<file path="config.mk">
export PLATFORM = asap7
export DESIGN_NAME = hazard_stall_ctrl
export DESIGN_NICKNAME = d
export VERILOG_FILES = /design/src/rtl/hazard_stall_ctrl.sv
export SDC_FILE = /design/constraint.sdc
export NUM_CORES = 1
export LEC_CHECK = 0
export BUFFER_PORTS_ARGS = -buffer_cell BUFx2_ASAP7_75t_R
export CORE_MARGIN = 3
export CORE_UTILIZATION = 35
export CORNER = BC
export CTS_CLUSTER_DIAMETER = 25
export CTS_CLUSTER_SIZE = 12
export DETAILED_ROUTE_END_ITERATION = 10
export HOLD_SLACK_MARGIN = 6.0
export SLEW_MARGIN = 30
export SYNTH_ARGS = -nofsm -noshare
export SYNTH_HDL_FRONTEND = slang
export SYNTH_SLANG_ARGS = --single-unit
</file>
<file path="constraint.sdc">
# times in ps, capacitances in fF
create_clock -name clk -period 205 [get_ports clk]
set_clock_uncertainty 15 [all_clocks]
set_input_delay 30.75 -clock clk [delete_from_list [all_inputs] [get_ports clk]]
set_output_delay 30.75 -clock clk [all_outputs]
set_load 2 [all_outputs]
</file>
<file path="src/rtl/hazard_stall_ctrl.sv">
// Hazard and stall controller for the 5-stage Tronsister pipeline: load-use
// interlock, taken-branch flush, MEM-wait freeze with watchdog, perf counters.
module hazard_stall_ctrl #(
  parameter int unsigned TIMEOUT_CYCLES = 256
) (
  input  logic        clk,
  input  logic        rst_n,
  input  logic [4:0]  regfile_addr1_ID,
  input  logic [4:0]  regfile_addr2_ID,
  input  logic        reg_read1_ID,
  input  logic        reg_read2_ID,
  input  logic [4:0]  reg_addr_EX,
  input  logic        reg_write_EX,
  input  logic        MemtoReg_EX,
  input  logic        branch_taken_EX,
  input  logic        mem_req_MEM,
  input  logic        mem_ready,
  input  logic        clr_counters,
  output logic        stall_PC,
  output logic        stall_IFID,
  output logic        stall_IDEX,
  output logic        stall_EXMEM,
  output logic        flush_IFID,
  output logic        bubble_IDEX,
  output logic        bubble_MEMWB,
  output logic [1:0]  hazard_state,
  output logic        mem_timeout,
  output logic [15:0] stall_cycles,
  output logic [15:0] flush_count
);

  typedef enum logic [1:0] {
    ST_RUN      = 2'b00,
    ST_MEM_WAIT = 2'b01,
    ST_ERROR    = 2'b10
  } state_e;

  localparam logic [15:0] WAIT_LIMIT = 16'(TIMEOUT_CYCLES - 1);
  localparam logic [15:0] CNT_MAX    = 16'hFFFF;

  state_e      state_q, state_d;
  logic [15:0] wait_cnt_q, wait_cnt_d;
  logic        mem_timeout_q, mem_timeout_d;
  logic [15:0] stall_cycles_q, stall_cycles_d;
  logic [15:0] flush_count_q, flush_count_d;

  logic load_use;
  logic mem_stall;
  logic freeze;

  // Register 0 is deliberately not excluded so this matches the forwarding unit.
  assign load_use = reg_write_EX & MemtoReg_EX &
                    ((reg_read1_ID & (regfile_addr1_ID == reg_addr_EX)) |
                     (reg_read2_ID & (regfile_addr2_ID == reg_addr_EX)));
  assign mem_stall = mem_req_MEM & ~mem_ready;
  assign freeze    = (state_q == ST_ERROR) | mem_stall;

  // NOTE: every output gets a default first, so no path leaves one unassigned
  // and no latch is inferred.
  always_comb begin
    stall_PC     = 1'b0;
    stall_IFID   = 1'b0;
    stall_IDEX   = 1'b0;
    stall_EXMEM  = 1'b0;
    flush_IFID   = 1'b0;
    bubble_IDEX  = 1'b0;
    bubble_MEMWB = 1'b0;
    if (freeze) begin
      stall_PC     = 1'b1;
      stall_IFID   = 1'b1;
      stall_IDEX   = 1'b1;
      stall_EXMEM  = 1'b1;
      bubble_MEMWB = 1'b1;
    end else if (branch_taken_EX) begin
      // The ID instruction is squashed, so any load-use on it is moot.
      flush_IFID  = 1'b1;
      bubble_IDEX = 1'b1;
    end else if (load_use) begin
      stall_PC    = 1'b1;
      stall_IFID  = 1'b1;
      bubble_IDEX = 1'b1;
    end
  end

  always_comb begin
    state_d       = state_q;
    wait_cnt_d    = wait_cnt_q;
    mem_timeout_d = mem_timeout_q;
    if (state_q != ST_ERROR) begin
      if (mem_stall) begin
        if (wait_cnt_q == WAIT_LIMIT) begin
          state_d       = ST_ERROR;
          mem_timeout_d = 1'b1;
        end else begin
          state_d    = ST_MEM_WAIT;
          wait_cnt_d = wait_cnt_q + 16'd1;
        end
      end else begin
        state_d    = ST_RUN;
        wait_cnt_d = 16'd0;
      end
    end
  end

  always_comb begin
    stall_cycles_d = stall_cycles_q;
    flush_count_d  = flush_count_q;
    if (clr_counters) begin
      stall_cycles_d = 16'd0;
      flush_count_d  = 16'd0;
    end else begin
      if (stall_PC && stall_cycles_q != CNT_MAX) stall_cycles_d = stall_cycles_q + 16'd1;
      if (flush_IFID && flush_count_q != CNT_MAX) flush_count_d = flush_count_q + 16'd1;
    end
  end

  // NOTE: sequential state uses non-blocking assignments so every flop samples
  // the pre-edge values regardless of statement order.
  always_ff @(posedge clk or negedge rst_n) begin
    if (!rst_n) begin
      state_q        <= ST_RUN;
      wait_cnt_q     <= 16'd0;
      mem_timeout_q  <= 1'b0;
      stall_cycles_q <= 16'd0;
      flush_count_q  <= 16'd0;
    end else begin
      state_q        <= state_d;
      wait_cnt_q     <= wait_cnt_d;
      mem_timeout_q  <= mem_timeout_d;
      stall_cycles_q <= stall_cycles_d;
      flush_count_q  <= flush_count_d;
    end
  end

  assign hazard_state = state_q;
  assign mem_timeout  = mem_timeout_q;
  assign stall_cycles = stall_cycles_q;
  assign flush_count  = flush_count_q;

endmodule

</file>
<file path="asap7_excerpts/config.mk">
# Some lines of asap7/config.mk
# A value set with ?= is a default, which the design's own settings replace.
export DONT_USE_CELLS          = *x1p*_ASAP7* *xp*_ASAP7*
export DONT_USE_CELLS          += SDF* ICG*
export IO_PLACER_H             ?= M4
export IO_PLACER_V             ?= M5
export PLACE_DENSITY ?= 0.60
export MIN_ROUTING_LAYER       ?= M2
export MIN_CLK_ROUTING_LAYER   ?= M4
export MAX_ROUTING_LAYER       ?= M7
</file>
<file path="asap7_excerpts/tech.lef">
# Some lines of asap7/lef/asap7_tech_1x_201209.lef
LAYER M1
  TYPE ROUTING ;
  DIRECTION VERTICAL ;
  PITCH 0.036 ;
  WIDTH 0.018 ;
END M1
LAYER M2
  TYPE ROUTING ;
  DIRECTION HORIZONTAL ;
  WIDTH 0.018 ;
  PITCH 0.045 0.036 ;
END M2
LAYER M3
  TYPE ROUTING ;
  DIRECTION VERTICAL ;
  PITCH 0.036 ;
  WIDTH 0.018 ;
END M3
LAYER M4
  TYPE ROUTING ;
  DIRECTION HORIZONTAL ;
  PITCH 0.048 ;
  WIDTH 0.024 ;
END M4
LAYER M5
  TYPE ROUTING ;
  DIRECTION VERTICAL ;
  PITCH 0.048 ;
  WIDTH 0.024 ;
END M5
LAYER M6
  TYPE ROUTING ;
  DIRECTION HORIZONTAL ;
  PITCH 0.064 ;
  WIDTH 0.032 ;
END M6
LAYER M7
  TYPE ROUTING ;
  DIRECTION VERTICAL ;
  PITCH 0.064 ;
  WIDTH 0.032 ;
  TYPE ROUTING ;
  DIRECTION VERTICAL ;
END M7
# Some lines of asap7/lef/asap7sc7p5t_28_R_1x_220121a.lef
SITE asap7sc7p5t
  CLASS CORE ;
  SIZE 0.054 BY 0.270 ;
END asap7sc7p5t
</file>
<file path="asap7_excerpts/setRC.tcl">
# Some lines of asap7/setRC.tcl
# Resistance in kohm and capacitance in fF, per um of wire. Final timing uses extracted values instead.
set_layer_rc -layer M2 -resistance 4.62311E-02 -capacitance 1.84542E-01
set_layer_rc -layer M3 -resistance 3.63251E-02 -capacitance 1.53955E-01
set_layer_rc -layer M4 -resistance 2.03083E-02 -capacitance 1.89434E-01
set_layer_rc -layer M5 -resistance 1.93005E-02 -capacitance 1.71593E-01
set_layer_rc -layer M6 -resistance 1.18619E-02 -capacitance 1.76146E-01
set_layer_rc -layer M7 -resistance 1.25311E-02 -capacitance 1.47030E-01
set_wire_rc -signal -resistance 3.23151E-02 -capacitance 1.73323E-01
set_wire_rc -clock -resistance 5.13971E-02 -capacitance 1.44549E-01
</file>
<file path="asap7_excerpts/cells.lib">
/* Excerpt of the cell library that the flow read, with its values unchanged. It holds, for a
   selection of cell families, the type with the most instances after synthesis of the first run. It
   also covers part of the worst setup path after layout of the first run. Delay tables are given
   for some arcs of that path. Units and nominal conditions, the same in each file, are given once.
   Other cells, attributes and tables are omitted. */
/* asap7/lib/NLDM/asap7sc7p5t_INVBUF_RVT_FF_nldm_220122.lib.gz */
library (asap7sc7p5t_INVBUF_RVT_FF_nldm_211120) {
  delay_model : table_lookup;
  capacitive_load_unit (1,ff);
  leakage_power_unit : "1pW";
  time_unit : "1ps";
  voltage_unit : "1V";
  nom_temperature : 0;
  nom_voltage : 0.77;
  operating_conditions (PVT_0P77V_0C) {
    process : 1;
    temperature : 0;
    voltage : 0.77;
  }
  lu_table_template (delay_template_7x7_x1) {
    variable_1 : input_net_transition;
    variable_2 : total_output_net_capacitance;
  }
  cell (BUFx3_ASAP7_75t_R) {
    area : 0.08748;
    pin (Y) {
      direction : output;
      function : "A";
      max_capacitance : 92.16;
      timing () {
        related_pin : "A";
        timing_sense : positive_unate;
        timing_type : combinational;
        cell_fall (delay_template_7x7_x1) {
          index_1 ("5, 10, 20, 40, 80, 160, 320");
          index_2 ("1.44, 2.88, 5.76, 11.52, 23.04, 46.08, 92.16");
          values ( \
            "12.1753, 13.7857, 16.5021, 21.2998, 30.376, 48.2728, 83.9723", \
            "13.7892, 15.4008, 18.1104, 22.91, 31.9999, 49.9048, 85.5989", \
            "16.8735, 18.4813, 21.196, 26.0084, 35.091, 52.977, 88.6855", \
            "21.4569, 23.1935, 26.0286, 30.9357, 40.0614, 57.9568, 93.6266", \
            "27.9178, 29.7985, 32.795, 37.8172, 47.0131, 64.9496, 100.498", \
            "36.7644, 38.8452, 42.1467, 47.4446, 56.6964, 74.5096, 110.114", \
            "49.6091, 51.953, 55.6697, 61.3955, 71.0156, 88.8578, 124.479" \
          );
        }
      }
    }
    pin (A) {
      direction : input;
      capacitance : 0.693513;
    }
  }
  cell (INVx1_ASAP7_75t_R) {
    area : 0.04374;
    leakage_power () {
      value : 32.6162;
    }
    pin (Y) {
      direction : output;
      function : "!A";
      max_capacitance : 46.08;
    }
    pin (A) {
      direction : input;
      capacitance : 0.683716;
    }
  }
}
/* asap7/lib/NLDM/asap7sc7p5t_SIMPLE_RVT_FF_nldm_211120.lib.gz */
library (asap7sc7p5t_SIMPLE_RVT_FF_nldm_250407) {
  lu_table_template (delay_template_7x7) {
    variable_1 : input_net_transition;
    variable_2 : total_output_net_capacitance;
  }
  cell (OR3x1_ASAP7_75t_R) {
    area : 0.08748;
    cell_leakage_power : 72.8067;
    leakage_power () {
      value : 72.8067;
    }
    pin (Y) {
      direction : output;
      function : "(A) + (B) + (C)";
      max_capacitance : 46.08;
      timing () {
        related_pin : "A";
        timing_sense : positive_unate;
        timing_type : combinational;
        cell_fall (delay_template_7x7) {
          index_1 ("5, 10, 20, 40, 80, 160, 320");
          index_2 ("0.72, 1.44, 2.88, 5.76, 11.52, 23.04, 46.08");
          values ( \
            "17.9991, 20.5635, 24.8166, 32.2026, 45.8747, 72.5993, 125.823", \
            "19.2306, 21.7854, 26.045, 33.4353, 47.1098, 73.841, 127.065", \
            "22.079, 24.6317, 28.8915, 36.2849, 49.9621, 76.7037, 129.928", \
            "26.5332, 29.1725, 33.542, 41.0852, 54.8386, 81.5859, 134.822", \
            "33.1559, 35.8486, 40.2492, 47.8224, 61.7935, 88.764, 142.04", \
            "43.2044, 46.103, 50.6897, 58.3465, 72.2511, 99.2284, 152.798", \
            "59.3552, 62.4705, 67.4788, 75.4555, 89.3861, 116.242, 169.615" \
          );
        }
      }
    }
    pin (A) {
      direction : input;
      capacitance : 0.653695;
    }
    pin (B) {
      direction : input;
      capacitance : 0.613187;
    }
    pin (C) {
      direction : input;
      capacitance : 0.646268;
    }
  }
}
/* asap7/lib/NLDM/asap7sc7p5t_SEQ_RVT_FF_nldm_220123.lib */
library (asap7sc7p5t_SEQ_RVT_FF_nldm_220123) {
  lu_table_template (delay_template_7x7) {
    variable_1 : input_net_transition;
    variable_2 : total_output_net_capacitance;
  }
  cell (DFFASRHQNx1_ASAP7_75t_R) {
    area : 0.37908;
    leakage_power () {
      value : 190.671;
    }
    pin (QN) {
      direction : output;
      function : "IQN";
      max_capacitance : 46.08;
      timing () {
        related_pin : "CLK";
        timing_sense : non_unate;
        timing_type : rising_edge;
        cell_rise (delay_template_7x7) {
          index_1 ("5, 10, 20, 40, 80, 160, 320");
          index_2 ("0.72, 1.44, 2.88, 5.76, 11.52, 23.04, 46.08");
          values ( \
            "36.9439, 40.4758, 46.3054, 55.9834, 72.4464, 103.23, 163.707", \
            "38.459, 42.001, 47.8334, 57.5094, 74.0094, 104.727, 165.441", \
            "41.1668, 44.7092, 50.5411, 60.2201, 76.7139, 107.432, 168.159", \
            "45.1073, 48.6359, 54.4694, 64.1477, 80.6348, 111.372, 172.001", \
            "50.24, 53.786, 59.6159, 69.2883, 85.7843, 116.456, 177.253", \
            "56.9003, 60.432, 66.263, 75.9417, 92.3965, 123.158, 183.723", \
            "64.9872, 68.507, 74.3301, 83.9773, 100.474, 131.281, 191.669" \
          );
        }
      }
    }
    pin (CLK) {
      direction : input;
      capacitance : 0.503152;
    }
    pin (D) {
      direction : input;
      capacitance : 0.623429;
    }
    pin (RESETN) {
      direction : input;
      capacitance : 0.802909;
    }
    pin (SETN) {
      direction : input;
      capacitance : 1.16446;
    }
    ff (IQN,IQNN) {
      clear : "!SETN";
      clocked_on : "CLK";
      next_state : "!D";
      preset : "!RESETN";
    }
  }
}
</file>
# --- Yosys cells after proc, flatten, opt, wreduce, memory -nomap -nowiden ---
# Cells that the tools add are included.
classes:
  mux: 16
  bitwise: 8
  addsub: 3
  n_reduce_logical: 6
  eq_ne: 8
ops:
  columns: ["op", "count"]
  rows:
  - ["2-to-1 mux 16 bit", 6]
  - ["adder 16 x 1 -> 16 bit (second input constant)", 3]
  - ["!= test 16 bit (second input constant)", 2]
  - ["equality test 16 x 8 -> 1 bit (second input constant)", 1]
  - ["equality test 5 bit", 2]
  - ["2-to-1 mux 1 bit", 8]
  - ["AND 1 bit", 5]
  - ["2-to-1 mux 2 bit", 2]
  - ["!= test 2 bit (second input constant)", 2]
  - ["nonzero test 2 bit", 2]
  - ["AND reduction 3 bit", 1]
  - ["equality test 2 bit (second input constant)", 1]
  - ["logical AND 1 bit", 2]
  - ["bitwise OR 1 bit", 2]
  - ["AND reduction 2 bit", 1]
  - ["inverter 1 bit", 1]
totals:
  elab_cells: 46
  out_inout_bits: 42
  inputBits: 25
  register_bits: 51

# --- Longest topological paths before layout ---
# Gate-level depths: netlist of the first run.
depth:
  word_depth: 10
  mapped_depth: 8

# --- Worst setup path after synthesis of the first run ---
# Ideal clock, no wire load.
synth_timing:
  path_type: "reg-to-reg"
  start: "reg flush_count_q[5] (netlist: flush_count[5])"
  end: "reg flush_count_q[0] (netlist: flush_count[0])"
  synth_period_minus_slack_ps: 228.4
  setup_ps: 14.6
  slack_ps: -23.4
  t_arrival_ps: 198.8
  path_stages_with_launch: 7
  required_time_ps: 175.4
  path_cell_list: "DFFASRHQNx1 OR5x1 OR4x1 OAI21x1 BUFx3 XNOR2x2 AND2x2"
synth_between:
  elab_chain_len: 3
synth_lines:
  columns: ["item", "line", "source"]
  rows:
  - ["start: declaration", "45", "logic [15:0] flush_count_q, flush_count_d;"]
  - ["start signal: assignment", "131", "flush_count_q <= flush_count_d;"]
  - ["!= test 16 bit", "113", "if (flush_IFID && flush_count_q != CNT_MAX) flush_count_d = flush_count_q + 16'd1;"]
  - ["logical AND 1 bit", "113", null]
  - ["nonzero test 2 bit (no line)", null, null]
# No other way between the ends.
# A chain may end at the register's enable or synchronous reset.

# --- Worst setup path after layout of the first run ---
layout_timing:
  start: "reg state_q[1] (netlist: hazard_state[1])"
  end: "out stall_IFID"
layout_between:
  elab_chain_len: 3
layout_lines:
  columns: ["item", "line", "source"]
  rows:
  - ["start: declaration", "41", "state_e state_q, state_d;"]
  - ["start signal: assignment", "127", "state_q <= state_d;"]
  - ["equality test 2 bit", "56", "assign freeze = (state_q == ST_ERROR) | mem_stall;"]
  - ["bitwise OR 1 bit", "56", null]
  - ["2-to-1 mux 1 bit", "68", "if (freeze) begin"]
  - ["end: declaration", "20", "output logic stall_IFID,"]
# No other way between the ends.

# --- Cells and area after synthesis of the first run, for the excerpt's cell types ---
synth_cells_by_type:
  columns: ["cell_type", "count", "total_area_um2"]
  rows:
  - ["DFFASRHQNx1", 51, 19.333]
  - ["INVx1", 47, 2.056]
  - ["OR3x1", 31, 2.712]
  - ["BUFx3", 4, 0.350]
  - ["types not in the excerpt (30)", 269, 29.422]
  - ["total", 402, 53.873]

# --- Cell delays on the worst setup path of the routed design of the first run ---
# With extracted wires. A load is pins plus wire; the timer also models wire resistance, so a delay can differ from the table's value at that load.
layout_launch:
  path_type: "reg-to-output"
  launch_clock_arrival_ps: 44.3
layout_path_arcs:
  columns: ["cell_type", "arc", "edge_in_out", "input_wire_delay_ps", "input_slew_ps", "fanout", "output_load_fF", "cell_delay_ps", "t_out_ps"]
  rows:
  - ["DFFASRHQNx1", "CLK -> QN", "rise -> rise", 0.0, 21.9, 1, 1.34, 44.6, 88.9]
  - ["INVx2", "A -> Y", "rise -> fall", 0.0, 17.5, 3, 2.79, 8.9, 97.9]
  - ["AOI22x1", "A1 -> Y", "fall -> rise", 0.4, 11.5, 2, 2.86, 16.4, 114.7]
  - ["INVx2", "A -> Y", "rise -> fall", 0.3, 25.7, 2, 2.19, 9.1, 124.0]
  - ["BUFx6f", "A -> Y", "fall -> fall", 0.2, 11.5, 2, 1.94, 13.3, 137.5]
  - ["OR3x1", "A -> Y", "fall -> fall", 0.3, 5.1, 3, 2.55, 23.7, 161.5]
  - ["BUFx3", "A -> Y", "fall -> fall", 0.3, 18.0, 1, 2.70, 17.5, 179.3]
layout_capture:
  t_arrival_ps: 179.7
  required_time_ps: 159.2
  slack_ps: -20.5

==> results of run 1 <==
[logic make-up after synthesis]
family | Yosys count | share of synthesized area, %
AOI/OAI and AO/OA | 94 | 21.8
DFF | 51 | 35.9
other | 1 | 0.0812
xor gates and xnor gates | 18 | 5.36
and+or+nand+nor | 164 | 29.0
buffers and inverters | 74 | 7.82
[layout by cell type (no fill, tap or decap), types with 6 or more instances in the layout]
cell type / netlist / routed
OR4x1: 10 / 10
NAND2x1: 7 / 7
BUFx6f: 2 / 19
AO32x1: 7 / 7
OR3x1: 31 / 30
AND3x1: 23 / 23
BUFx3: 4 / 85
OA21x2: 22 / 22
OR2x2: 12 / 12
AO21x1: 16 / 16
AND4x1: 16 / 15
BUFx2: 20 / 66
OAI21x1: 15 / 15
AO31x2: 7 / 7
NOR2x1: 18 / 15
TIEHIx1: 1 / 51
XNOR2x2: 15 / 15
AND2x2: 28 / 27
DFFASRHQNx1: 51 / 51
OR5x1: 6 / 6
OA211x2: 14 / 14
INVx1: 47 / 44
[power breakdown]
| group | total, mW | switching, mW | internal, mW |
|---|---|---|---|
| combinational | 0.136 | 0.0703 | 0.0661 |
| clock | 0.191 | 0.123 | 0.0680 |
| sequential | 0.214 | 0.00249 | 0.211 |
[metrics by stage]
| step | hold WS [ps] | cells | setup TNS, ps | setup slack, ps | total power [mW] |
|---|---|---|---|---|---|
| after floorplan | -1.15 | 452 | -242 | -19.8 | 0.295 |
| after global placement | 31.2 | 649 | -212 | -20.4 | 0.337 |
| after detailed placement | 31.6 | 649 | -239 | -21.6 | 0.338 |
| after CTS | 9.30 | 674 | -231 | -22.8 | 0.532 |
| after global routing | 9.67 | 693 | -441 | -26.8 | 0.561 |
| final | 9.69 | 693 | -259 | -20.5 | 0.541 |
[routing by layer]
metal | vias up | share of wire (%) | track usage (%)
M2 | 2475 | 34 | 9.63
M6 | 0 | 0 | 0
M3 | 237 | 50 | 9.97
M4 | 57 | 9.6 | 2.13
M1 | 1769 | - | -
M7 | - | 0 | 0
M5 | 0 | 5.8 | 2.10
[worst max path at each step]
stage | cells past startpoint | slack, ps | endpoint
after CTS | 6 | -23 | stall_PC
after global routing | 6 | -27 | stall_IFID
final | 6 | -20 | stall_IFID
after floorplan | 7 | -20 | stall_cycles[12]$_DFFE_PN0P_
after detailed placement | 6 | -22 | stall_cycles[10]$_DFFE_PN0P_
after global placement | 6 | -20 | stall_cycles[10]$_DFFE_PN0P_
[worst min-delay path: stages]
cell	delay, ps
BUFx2	10
INVx1	9
AND2x2	19
AND3x1	13
[registers in the layout, indices dropped and copies added, names as in the netlist]
| name | flops |
|---|---|
| stall_cycles | 16 |
| flush_count | 16 |
| wait_cnt_q | 16 |
| mem_timeout | 1 |
| hazard_state | 2 |
[area by class of cell]
cell class	instances	area, um^2	area share (%)
well taps	90	2.62	3.60
multi-input cells	276	30.8	42.3
repair buffers	170	15.1	20.7
clock inverters	1	0.0729	0.100
tie cells	51	2.23	3.06
inverters	48	2.16	2.96
clock buffers	6	0.583	0.800
flip-flops and latches	51	19.3	26.5
[repair_timing]
item / CTS / global route
hold buffers: 6 / 0
setup buffers: 13 / 20
gates cloned: 0 / 1
resized for setup: 13 / 20
endpoints found under the setup margin: 35 / 40
pin swaps: 31 / 12
hold endpoints to repair: 28 / 0
==> metrics.md, run 1 <==
| Metric | Value |
|---|---|
| Outcome | `complete, but fails checks` |
| Violated checks | `negative setup slack` |
| Y dimension of the die | `18.4 um` |
| Worst relative slew slack | `roughly 73%` |
| Total M3 wirelength after detailed routing | `716 um` |
| Number of CTS-inserted buffers | `5` |
| Via density | `6.55` |
| DR DRC count | `0` |
| Top Ports | `67` |
| Final max-slew violation count | `0` |
| Flip-flop and latch count after synthesis | `51` |
| Number of hold violations in the final report | `0` |
| Critical setup path kind | `reg -> out` |
| Total leakage power | `47.7 nW` |
| Final net count | `around 630` |
| FFs w/ async S/R, synth | `100%` |
| HP Class | `in -> reg` |
| Crit path DAT | `180 ps` |
| Post-synth top flop | `DFFASRHQNx1` |
| Final-report setup violation count | `37` |
| Critical path's top delay family | `buffers and inverters` |
| Reg2reg setup slack | `-13 ps` |
| Post-route clock period utilization | `110%` |
| Startpoint of the most critical register-to-register path | `flush_count[6]$_DFFE_PN0P_` |
| Part of the Yosys area used for sequential elements | `35.9%` |
| Via total after detailed routing | `4538` |
| Synth warnings | `1` |
| Post-route antenna net violation count | `0` |
| GRT Util Overall | `~5%` |
| Synth cell types | `34` |
| Number of fillers in the final layout | `between 800 and 900` |
| Reported max-cap violation count | `0` |
| Final cell utilization of the core | `between 40% and 50%` |
| CTS clock-pin slew for the worst setup and hold paths | `22 ps` |
| Total clock sinks | `51` |
| Biggest area contributors in the synthesized netlist | `DFFASRHQNx1 36%, OR3x1 5.0%, AND2x2 4.5%, XNOR2x2 4.5%, OA21x2 4.2%` |
| Final WS setup | `-20.5 ps` |
| 1st-iter DRT viols | `176` |
| Crit end category | `output pin` |
| DR pass1 iterations | `4` |
| Critical Path Start | `hazard_state[1]$_DFFE_PN0P_` |
| Area of the mapped netlist | `53.9 um^2` |
| Proportion of netlist area held by the largest area contributor | `approximately 36%` |
| Initial Util | `between 30% and 40%` |
| Placed instance area | `67.8 um^2` |
| Maximum number of pins on one net before global-route repair | `between 40 and 50` |
| Transition time at the pin with the least slew margin | `~87 ps` |
| Depth of the worst register-to-register path | `5` |
| Critical register-to-register path endpoint | `flush_count[10]$_DFFE_PN0P_` |
| Cell type contributing the most total cell area after synthesis | `DFFASRHQNx1` |
| Cell with the biggest individual delay on the critical path | `DFFASRHQNx1` |
| Routed wl M4 | `136 um` |
| Worst Path Required | `~160 ps` |
| Fraction of layout cells with a size suffix above 1 | `48.9%` |
| Per-instance average area after synthesis | `0.134 um^2` |
| Weighted congestion at the end of routability-driven global placement | `0.514` |
| Largest buffer count on any clock path | `2` |
| Core ar. | `150 um^2` |
| Commonest cells post-synth | `51 x DFFASRHQNx1, 47 x INVx1, 31 x OR3x1` |
| Final Routed Wirelength | `1420 um` |
| Cell seen most often among critical-path stages | `INVx2` |
| Sum of buffers and inverters on the critical path | `4` |
| Final HPWL from detailed placement | `around 1100 um` |
| Pwr dens | `7430 nW/um^2` |
| FMAX | `4.43 GHz` |
| Total global routing overflow | `0` |
| Root buffer selected by CTS | `BUFx4` |
| Later-pin clock latency in the skew report | `46 ps` |
| Die area | `339 um^2` |
| Sink of the worst hold path | `hazard_state[0]$_DFFE_PN0P_` |
| Antenna Diode Count | `0` |
| Unrepaired setup endpoints after global routing | `true` |
| Critical path fanouts, max | `3` |
| Worst-path cell chain | `INVx2 > AOI22x1 > INVx2 > BUFx6f > OR3x1 > BUFx3` |
| Number of global-route vias before repair | `roughly 4300` |
| Routed length on M2 | `483 um` |
| Most frequently used cell type in the post-synthesis netlist | `DFFASRHQNx1` |
| Sort of element at the start of the critical path | `register` |
| Growth of design area from synthesis to finish | `35.3%` |
| Syn Inst Count | `402` |
| Hold depth | `4` |
| Row count | `45` |
| Non-Filler Cell Area, Final | `72.9 um^2` |
| Die X | `18.4 um` |
| Number of buffer cells added on primary ports | `66` |
| First-pass GRT wire length | `about 2200 um` |
| Worst hold path startpoint | `mem_ready` |
| Final worst path period need | `~230 ps` |
| CTS tree | `built` |
| Routed len/inst | `2.05 um` |
| Stage delay of the slowest cell on the critical path | `45 ps` |
| H-Tree Depth | `2` |
| VDD IR max | `roughly 3000 uV` |
(Power assumes the default switching activity.)
==> run 2: changes to the inputs <==
--- a/config.mk
+++ b/config.mk
@@ -5,14 +5,15 @@
 export SDC_FILE = /design/constraint.sdc
 export NUM_CORES = 1
 export LEC_CHECK = 0
-export BUFFER_PORTS_ARGS = -buffer_cell BUFx2_ASAP7_75t_R
 export CORE_MARGIN = 3
-export CORE_UTILIZATION = 35
+export CORE_UTILIZATION = 58
 export CORNER = BC
-export CTS_CLUSTER_DIAMETER = 25
+export CTS_CLUSTER_DIAMETER = 15
 export CTS_CLUSTER_SIZE = 12
 export DETAILED_ROUTE_END_ITERATION = 10
+export DONT_BUFFER_PORTS = 1
 export HOLD_SLACK_MARGIN = 6.0
+export PLACE_DENSITY = 0.79
 export SLEW_MARGIN = 30
 export SYNTH_ARGS = -nofsm -noshare
 export SYNTH_HDL_FRONTEND = slang
==> run 2 against run 1 <==
  * The run still ends with negative setup slack unresolved
  * Global-route usage up 1.6 points
  * Worst setup slack got worse by 6.6 ps
  * Cell count is 11% lower
  * Fmax decreased by 2.8%
  * Largest power group unchanged
  * Highest routed layer unchanged
==> metrics.md, run 2 (synthesis results as in run 1) <==
| Metric | Value |
|---|---|
| Commonest non-fill, non-tap cell in the layout | `BUFx3` |
| Final max-slew violation count | `0` |
| Sum of buffers and inverters on the critical path | `6` |
| Later-pin clock latency in the skew report | `between 40 and 50 ps` |
| First-pass GRT wire length | `around 2100 um` |
| Final HPWL from detailed placement | `approximately 980 um` |
| Antenna Diode Count | `0` |
| Critical path fanouts, max | `3` |
| CTS tree | `built` |
| Transition time at the pin with the least slew margin | `187 ps` |
| Post-route clock period utilization | `113%` |
| Top sig layer | `M5` |
| Fraction of layout cells with a size suffix above 1 | `approximately 44%` |
| Root buffer selected by CTS | `BUFx2` |
| Cell-internal power | `308 uW` |
| Final cell utilization of the core | `78.3%` |
| Depth of the worst register-to-register path | `9` |
| Via density | `~7.3` |
| Worst-path cell chain | `INVx2 > BUFx3 > AOI22x1 > INVx2 > BUFx3 > BUFx6f > BUFx6f` |
| Reported max-cap violation count | `0` |
| Total M3 wirelength after detailed routing | `663 um` |
| Total leakage power | `45.7 nW` |
| Outcome | `complete, but fails checks` |
| Number of buffer cells added on primary ports | `0` |
| Top library cells by usage in the layout, fill and taps aside | `86 x BUFx3, 51 x DFFASRHQNx1, 51 x TIEHIx1, 45 x INVx1, 28 x OR3x1` |
| Critical path's top delay family | `buffers and inverters` |
| Combinational share of power | `between 20 and 25%` |
| Post-route antenna net violation count | `0` |
| Total power after layout | `511 uW` |
| Routed wl M4 | `about 240 um` |
| Switching Power | `203 uW` |
| Core ar. | `88.2 um^2` |
| Final WS setup | `-27.1 ps` |
| Sum of negative setup slack | `-579 ps` |
| Number of fillers in the final layout | `410` |
| HP Class | `in -> async` |
| Row count | `34` |
| Worst Path Required | `159 ps` |
| Final worst path period need | `232 ps` |
| Sequential Power Share | `about two fifths` |
| Reg2reg setup slack | `-22 ps` |
| VDD IR max | `3490 uV` |
| Largest buffer count on any clock path | `2` |
| Violated checks | `negative setup slack` |
| Weighted congestion at the end of routability-driven global placement | `0.534` |
| Final Routed Wirelength | `1370 um` |
| Number of global-route vias before repair | `4087` |
| Routed len/inst | `between 2 and 2.5 um` |
| Maximum number of pins on one net before global-route repair | `52` |
| Y dimension of the die | `15.6 um` |
| Crit path DAT | `186 ps` |
| FMAX | `4.31 GHz` |
| Final-report setup violation count | `48` |
| Via total after detailed routing | `4527` |
| Fraction of power spent switching nets | `39.7%` |
| Total global routing overflow | `0` |
| Die X | `~16 um` |
| Sort of element at the start of the critical path | `register` |
| Critical setup path kind | `reg -> out` |
| Clk network pwr share | `about 36%` |
| Critical register-to-register path endpoint | `flush_count[7]$_DFFE_PN0P_` |
| Final net count | `573` |
| 1st-iter DRT viols | `120` |
| Worst hold margin | `1.44 ps` |
| Unrepaired setup endpoints after global routing | `true` |
| Die area | `approximately 240 um^2` |
| Non-Filler Cell Area, Final | `69.1 um^2` |
| Cell with the biggest individual delay on the critical path | `DFFASRHQNx1` |
| Worst relative slew slack | `41.7%` |
| CTS clock-pin slew for the worst setup and hold paths | `slightly below 40 ps` |
| Crit end category | `output pin` |
| Pwr dens | `~7400 nW/um^2` |
| Number of CTS-inserted buffers | `5` |
| GRT Util Overall | `6.53%` |
| Top Ports | `67` |
| Startpoint of the most critical register-to-register path | `hazard_state[1]$_DFFE_PN0P_` |
| Initial Util | `slightly above 60%` |
| Placed instance area | `62.4 um^2` |
| DR DRC count | `0` |
| Growth of design area from synthesis to finish | `28.2%` |
| DR pass1 iterations | `3` |
| Routed length on M2 | `440 um` |
| Number of hold violations in the final report | `0` |
| Total clock sinks | `51` |
| H-Tree Depth | `2` |
| Stage delay of the slowest cell on the critical path | `roughly 50 ps` |
[run 2: cell types whose count changed in the layout (fill, tap and decap cells not counted), sizes merged]
cell,previous run,this run
BUF,176,120
INV,49,50
CKINVDC,0,1
[run 2: routing by layer]
metal,vias up,GRT usage [%]
M2,2446,13.7
M3,375,13.2
M5,0,1.07
M6,0,0
M1,1660,-
M7,-,0
M4,46,3.78
[run 2: how the worst max path moves through the flow]
stage | start | to | depth (start not counted)
finish | hazard_state[1]$_DFFE_PN0P_ | stall_IDEX | 7
global route | hazard_state[1]$_DFFE_PN0P_ | stall_PC | 6
CTS | hazard_state[1]$_DFFE_PN0P_ | stall_PC | 6
detailed placement | flush_count[6]$_DFFE_PN0P_ | flush_count[12]$_DFFE_PN0P_ | 5
global placement | flush_count[7]$_DFFE_PN0P_ | flush_count[12]$_DFFE_PN0P_ | 5
floorplan | stall_cycles[6]$_DFFE_PN0P_ | stall_cycles[12]$_DFFE_PN0P_ | 7
[run 2: timing repair]
action,4_1_cts,5_1_grt
pin swaps,50,21
setup buffers,28,9
endpoints found under the setup margin,42,52
hold endpoints to repair,80,3
hold buffers,7,1
gates cloned,2,0
gates resized for setup,30,3
[run 2: layout make-up]
type / count / area (um^2) / share of cell area, %
multi-input combinational: 276 / 31.2 / 45.2
sequential: 51 / 19.3 / 28.0
timing repair buffer: 115 / 11.3 / 16.4
tie: 51 / 2.23 / 3.23
inverter: 48 / 2.14 / 3.10
tap: 68 / 1.98 / 2.87
clock inverter: 3 / 0.481 / 0.697
clock buffer: 5 / 0.365 / 0.528
[run 2: power groups by stage]
stage	sequential, mW	clock, mW	combinational [mW]
final	0.214	0.182	0.115
after global routing	0.214	0.193	0.120
after CTS	0.214	0.180	0.110
after detailed placement	0.221	0	0.0840
after global placement	0.221	0	0.0833
after floorplan	0.223	0	0.0718
[run 2: worst register-to-register path, stage delays in order (launching register included)]
cell	delay (ps)
DFFASRHQNx1	50
INVx2	8
BUFx3	15
AO221x2	29
INVx2	9
BUFx6f	13
OA211x2	25
BUFx6f	15
AO31x2	15
AND3x1	19
[run 2: per-stage QoR]
stage / std cells / setup slack [ps]
after floorplan: 452 / -19.8
after global placement: 564 / -14.5
after detailed placement: 564 / -18.6
after CTS: 609 / -21.6
after global routing: 617 / -32.6
final: 617 / -27.1
==> run 3: changes to the inputs <==
--- a/config.mk
+++ b/config.mk
@@ -13,7 +13,7 @@
 export DETAILED_ROUTE_END_ITERATION = 10
 export DONT_BUFFER_PORTS = 1
 export HOLD_SLACK_MARGIN = 6.0
-export PLACE_DENSITY = 0.79
+export PLACE_DENSITY = 0.83
 export SLEW_MARGIN = 30
 export SYNTH_ARGS = -nofsm -noshare
 export SYNTH_HDL_FRONTEND = slang
==> run 3 against run 2 <==
  * The flow still finishes with violations (negative setup slack)
  * Count of clock-buffer cells in the layout is 1 higher
  * First-iteration DRC count is 0.83% lower
  * Global-route usage is 0.15 points lower
  * Flip-flop and latch count stayed put
  * Worst setup slack better by 8.6 ps
  * Power is 3.4% higher
  * Via count is 1.7% lower
  * Core utilization is 2.0 points lower
  * Sequential power hardly changed
  * Non-clock buffer count is 5 lower
  * Die area stayed put
  * Sequential share of layout area is 0.73 points higher
==> metrics.md, run 3 (synthesis results as in run 1) <==
| Metric | Value |
|---|---|
| FMAX | `4.47 GHz` |
| Root buffer selected by CTS | `BUFx2` |
| Top Ports | `67` |
| Stage delay of the slowest cell on the critical path | `50 ps` |
| Total leakage power | `44.6 nW` |
| Worst-path cell chain | `BUFx6f > AOI22x1 > INVx2 > BUFx6f > OR3x2` |
| Critical setup path kind | `reg -> out` |
| Total power after layout | `between 500 and 600 uW` |
| Number of CTS-inserted buffers | `5` |
| Final max-slew violation count | `0` |
| Fraction of layout cells with a size suffix above 1 | `approximately 43%` |
| Sum of negative setup slack | `-353 ps` |
| Number of global-route vias before repair | `4028` |
| Crit end category | `output pin` |
| Cell with the biggest individual delay on the critical path | `DFFASRHQNx1` |
| Commonest non-fill, non-tap cell in the layout | `BUFx3` |
| Routed len/inst | `2.18 um` |
| Crit path DAT | `178 ps` |
| Core ar. | `88.2 um^2` |
| Transition time at the pin with the least slew margin | `180 ps` |
| 1st-iter DRT viols | `119` |
| Worst Path Required | `approximately 160 ps` |
| Growth of design area from synthesis to finish | `24.9%` |
| Sort of element at the start of the critical path | `register` |
| Number of hold violations in the final report | `0` |
| Post-route antenna net violation count | `0` |
| Reg2reg setup slack | `-16 ps` |
| Final HPWL from detailed placement | `988 um` |
| Worst relative slew slack | `43.7%` |
| Maximum number of pins on one net before global-route repair | `52` |
| CTS tree | `built` |
| Post-route clock period utilization | `109%` |
| Total global routing overflow | `0` |
| Largest buffer count on any clock path | `2` |
| Cell seen most often among critical-path stages | `BUFx6f` |
| HP Class | `in -> async` |
| Final WS setup | `-18.5 ps` |
| Outcome | `complete, but fails checks` |
| Top library cells by usage in the layout, fill and taps aside | `87 x BUFx3, 51 x DFFASRHQNx1, 51 x TIEHIx1, 45 x INVx1, 29 x OR3x1` |
| Antenna Diode Count | `0` |
| Via total after detailed routing | `4450` |
| Placed instance area | `around 63 um^2` |
| H-Tree Depth | `2` |
| GRT Util Overall | `6.38%` |
| Pwr dens | `7850 nW/um^2` |
| Weighted congestion at the end of routability-driven global placement | `0.541` |
| Number of buffer cells added on primary ports | `0` |
| VDD IR max | `3120 uV` |
| Critical path fanouts, max | `3` |
| DR DRC count | `0` |
| Die area | `between 200 and 250 um^2` |
| Critical path's top delay family | `flip-flops` |
| CTS clock-pin slew for the worst setup and hold paths | `37 ps` |
| Violated checks | `negative setup slack` |
| First-pass GRT wire length | `2070 um` |
| Setup slack after placement | `-12.1 ps` |
| Later-pin clock latency in the skew report | `about 44 ps` |
| Final-report setup violation count | `36` |
| Worst hold margin | `5.79 ps` |
| Via density | `7.27` |
| Final net count | `between 500 and 600` |
| Initial Util | `between 60% and 70%` |
| Y dimension of the die | `about 16 um` |
| Unrepaired setup endpoints after global routing | `true` |
| Die X | `between 15 and 20 um` |
| Final worst path period need | `223 ps` |
| Reported max-cap violation count | `0` |
| Non-Filler Cell Area, Final | `slightly below 70 um^2` |
| Total clock sinks | `51` |
| Row count | `34` |
| DR pass1 iterations | `4` |
| Sum of buffers and inverters on the critical path | `3` |
| Final Routed Wirelength | `1340 um` |
| Number of fillers in the final layout | `about 430` |
[run 3: changes by cell type in the layout (fill, tap and decap cells not counted), sizes merged]
| cell | delta |
|---|---|
| BUF | -4 |
| CKINVDC | -1 |
[run 3: power by group]
| group | internal (mW) | switching [mW] | total [mW] |
|---|---|---|---|
| logic | 0.0481 | 0.0625 | 0.111 |
| clock network | 0.0746 | 0.129 | 0.204 |
| registers | 0.211 | 0.00242 | 0.214 |
[run 3: area by class of cell]
type	count	area, um^2	area share (%)
Clock inverter	2	0.175	0.260
Clock buffer	6	0.598	0.888
Multi-Input combinational cell	276	30.4	45.2
Sequential cell	51	19.3	28.7
Tap cell	68	1.98	2.95
Inverter	48	2.14	3.18
Timing Repair Buffer	110	10.4	15.4
Tie cell	51	2.23	3.31
[run 3: per-layer routing]
layer | wire length [um] | track usage [%] | part of all wire, % | up-vias
M1 | - | - | - | 1651
M4 | 262 | 4.52 | 20 | 36
M6 | 0 | 0 | 0 | 0
M3 | 630 | 12.6 | 47 | 371
M7 | 0 | 0 | 0 | -
M2 | 411 | 12.9 | 31 | 2392
M5 | 32 | 1.12 | 2.4 | 0
[run 3: final timing paths]
check,start,endpoint,cells past startpoint
min,rst_n,flush_count[13]$_DFFE_PN0P_,2
max,hazard_state[0]$_DFFE_PN0P_,stall_PC,5
max reg2reg,stall_cycles[0]$_DFFE_PN0P_,stall_cycles[4]$_DFFE_PN0P_,7
max in group asynchronous,rst_n,wait_cnt_q[1]$_DFFE_PN0P_,2
min reg2reg,stall_cycles[15]$_DFFE_PN0P_,stall_cycles[15]$_DFFE_PN0P_,2
min in group clk,mem_req_MEM,mem_timeout$_DFFE_PN0P_,4
[run 3: stage by stage]
stage          util [%]  instances
2_1_floorplan         -        452
3_3_place_gp       71.5        570
3_5_place_dp       71.5        570
4_1_cts            75.6        605
5_1_grt            76.3        612
6_report           76.3        612
[run 3: worst reg2reg max path, stage by stage, from the launching register on]
cell         delay [ps]
DFFASRHQNx1          48
OR5x1                40
BUFx3                17
NOR3x1               10
AND4x2               37
BUFx6f               18
AO21x1               15
OR3x1                12
[run 3: repair_timing]
action / 4_1_cts / 5_1_grt
endpoints found under the setup margin: 39 / 46
setup buffers: 19 / 7
hold buffers: 7 / 1
endpoints found under the hold margin: 80 / 1
gates resized for setup: 17 / 3
pin swaps: 39 / 20
gates cloned: 2 / 1
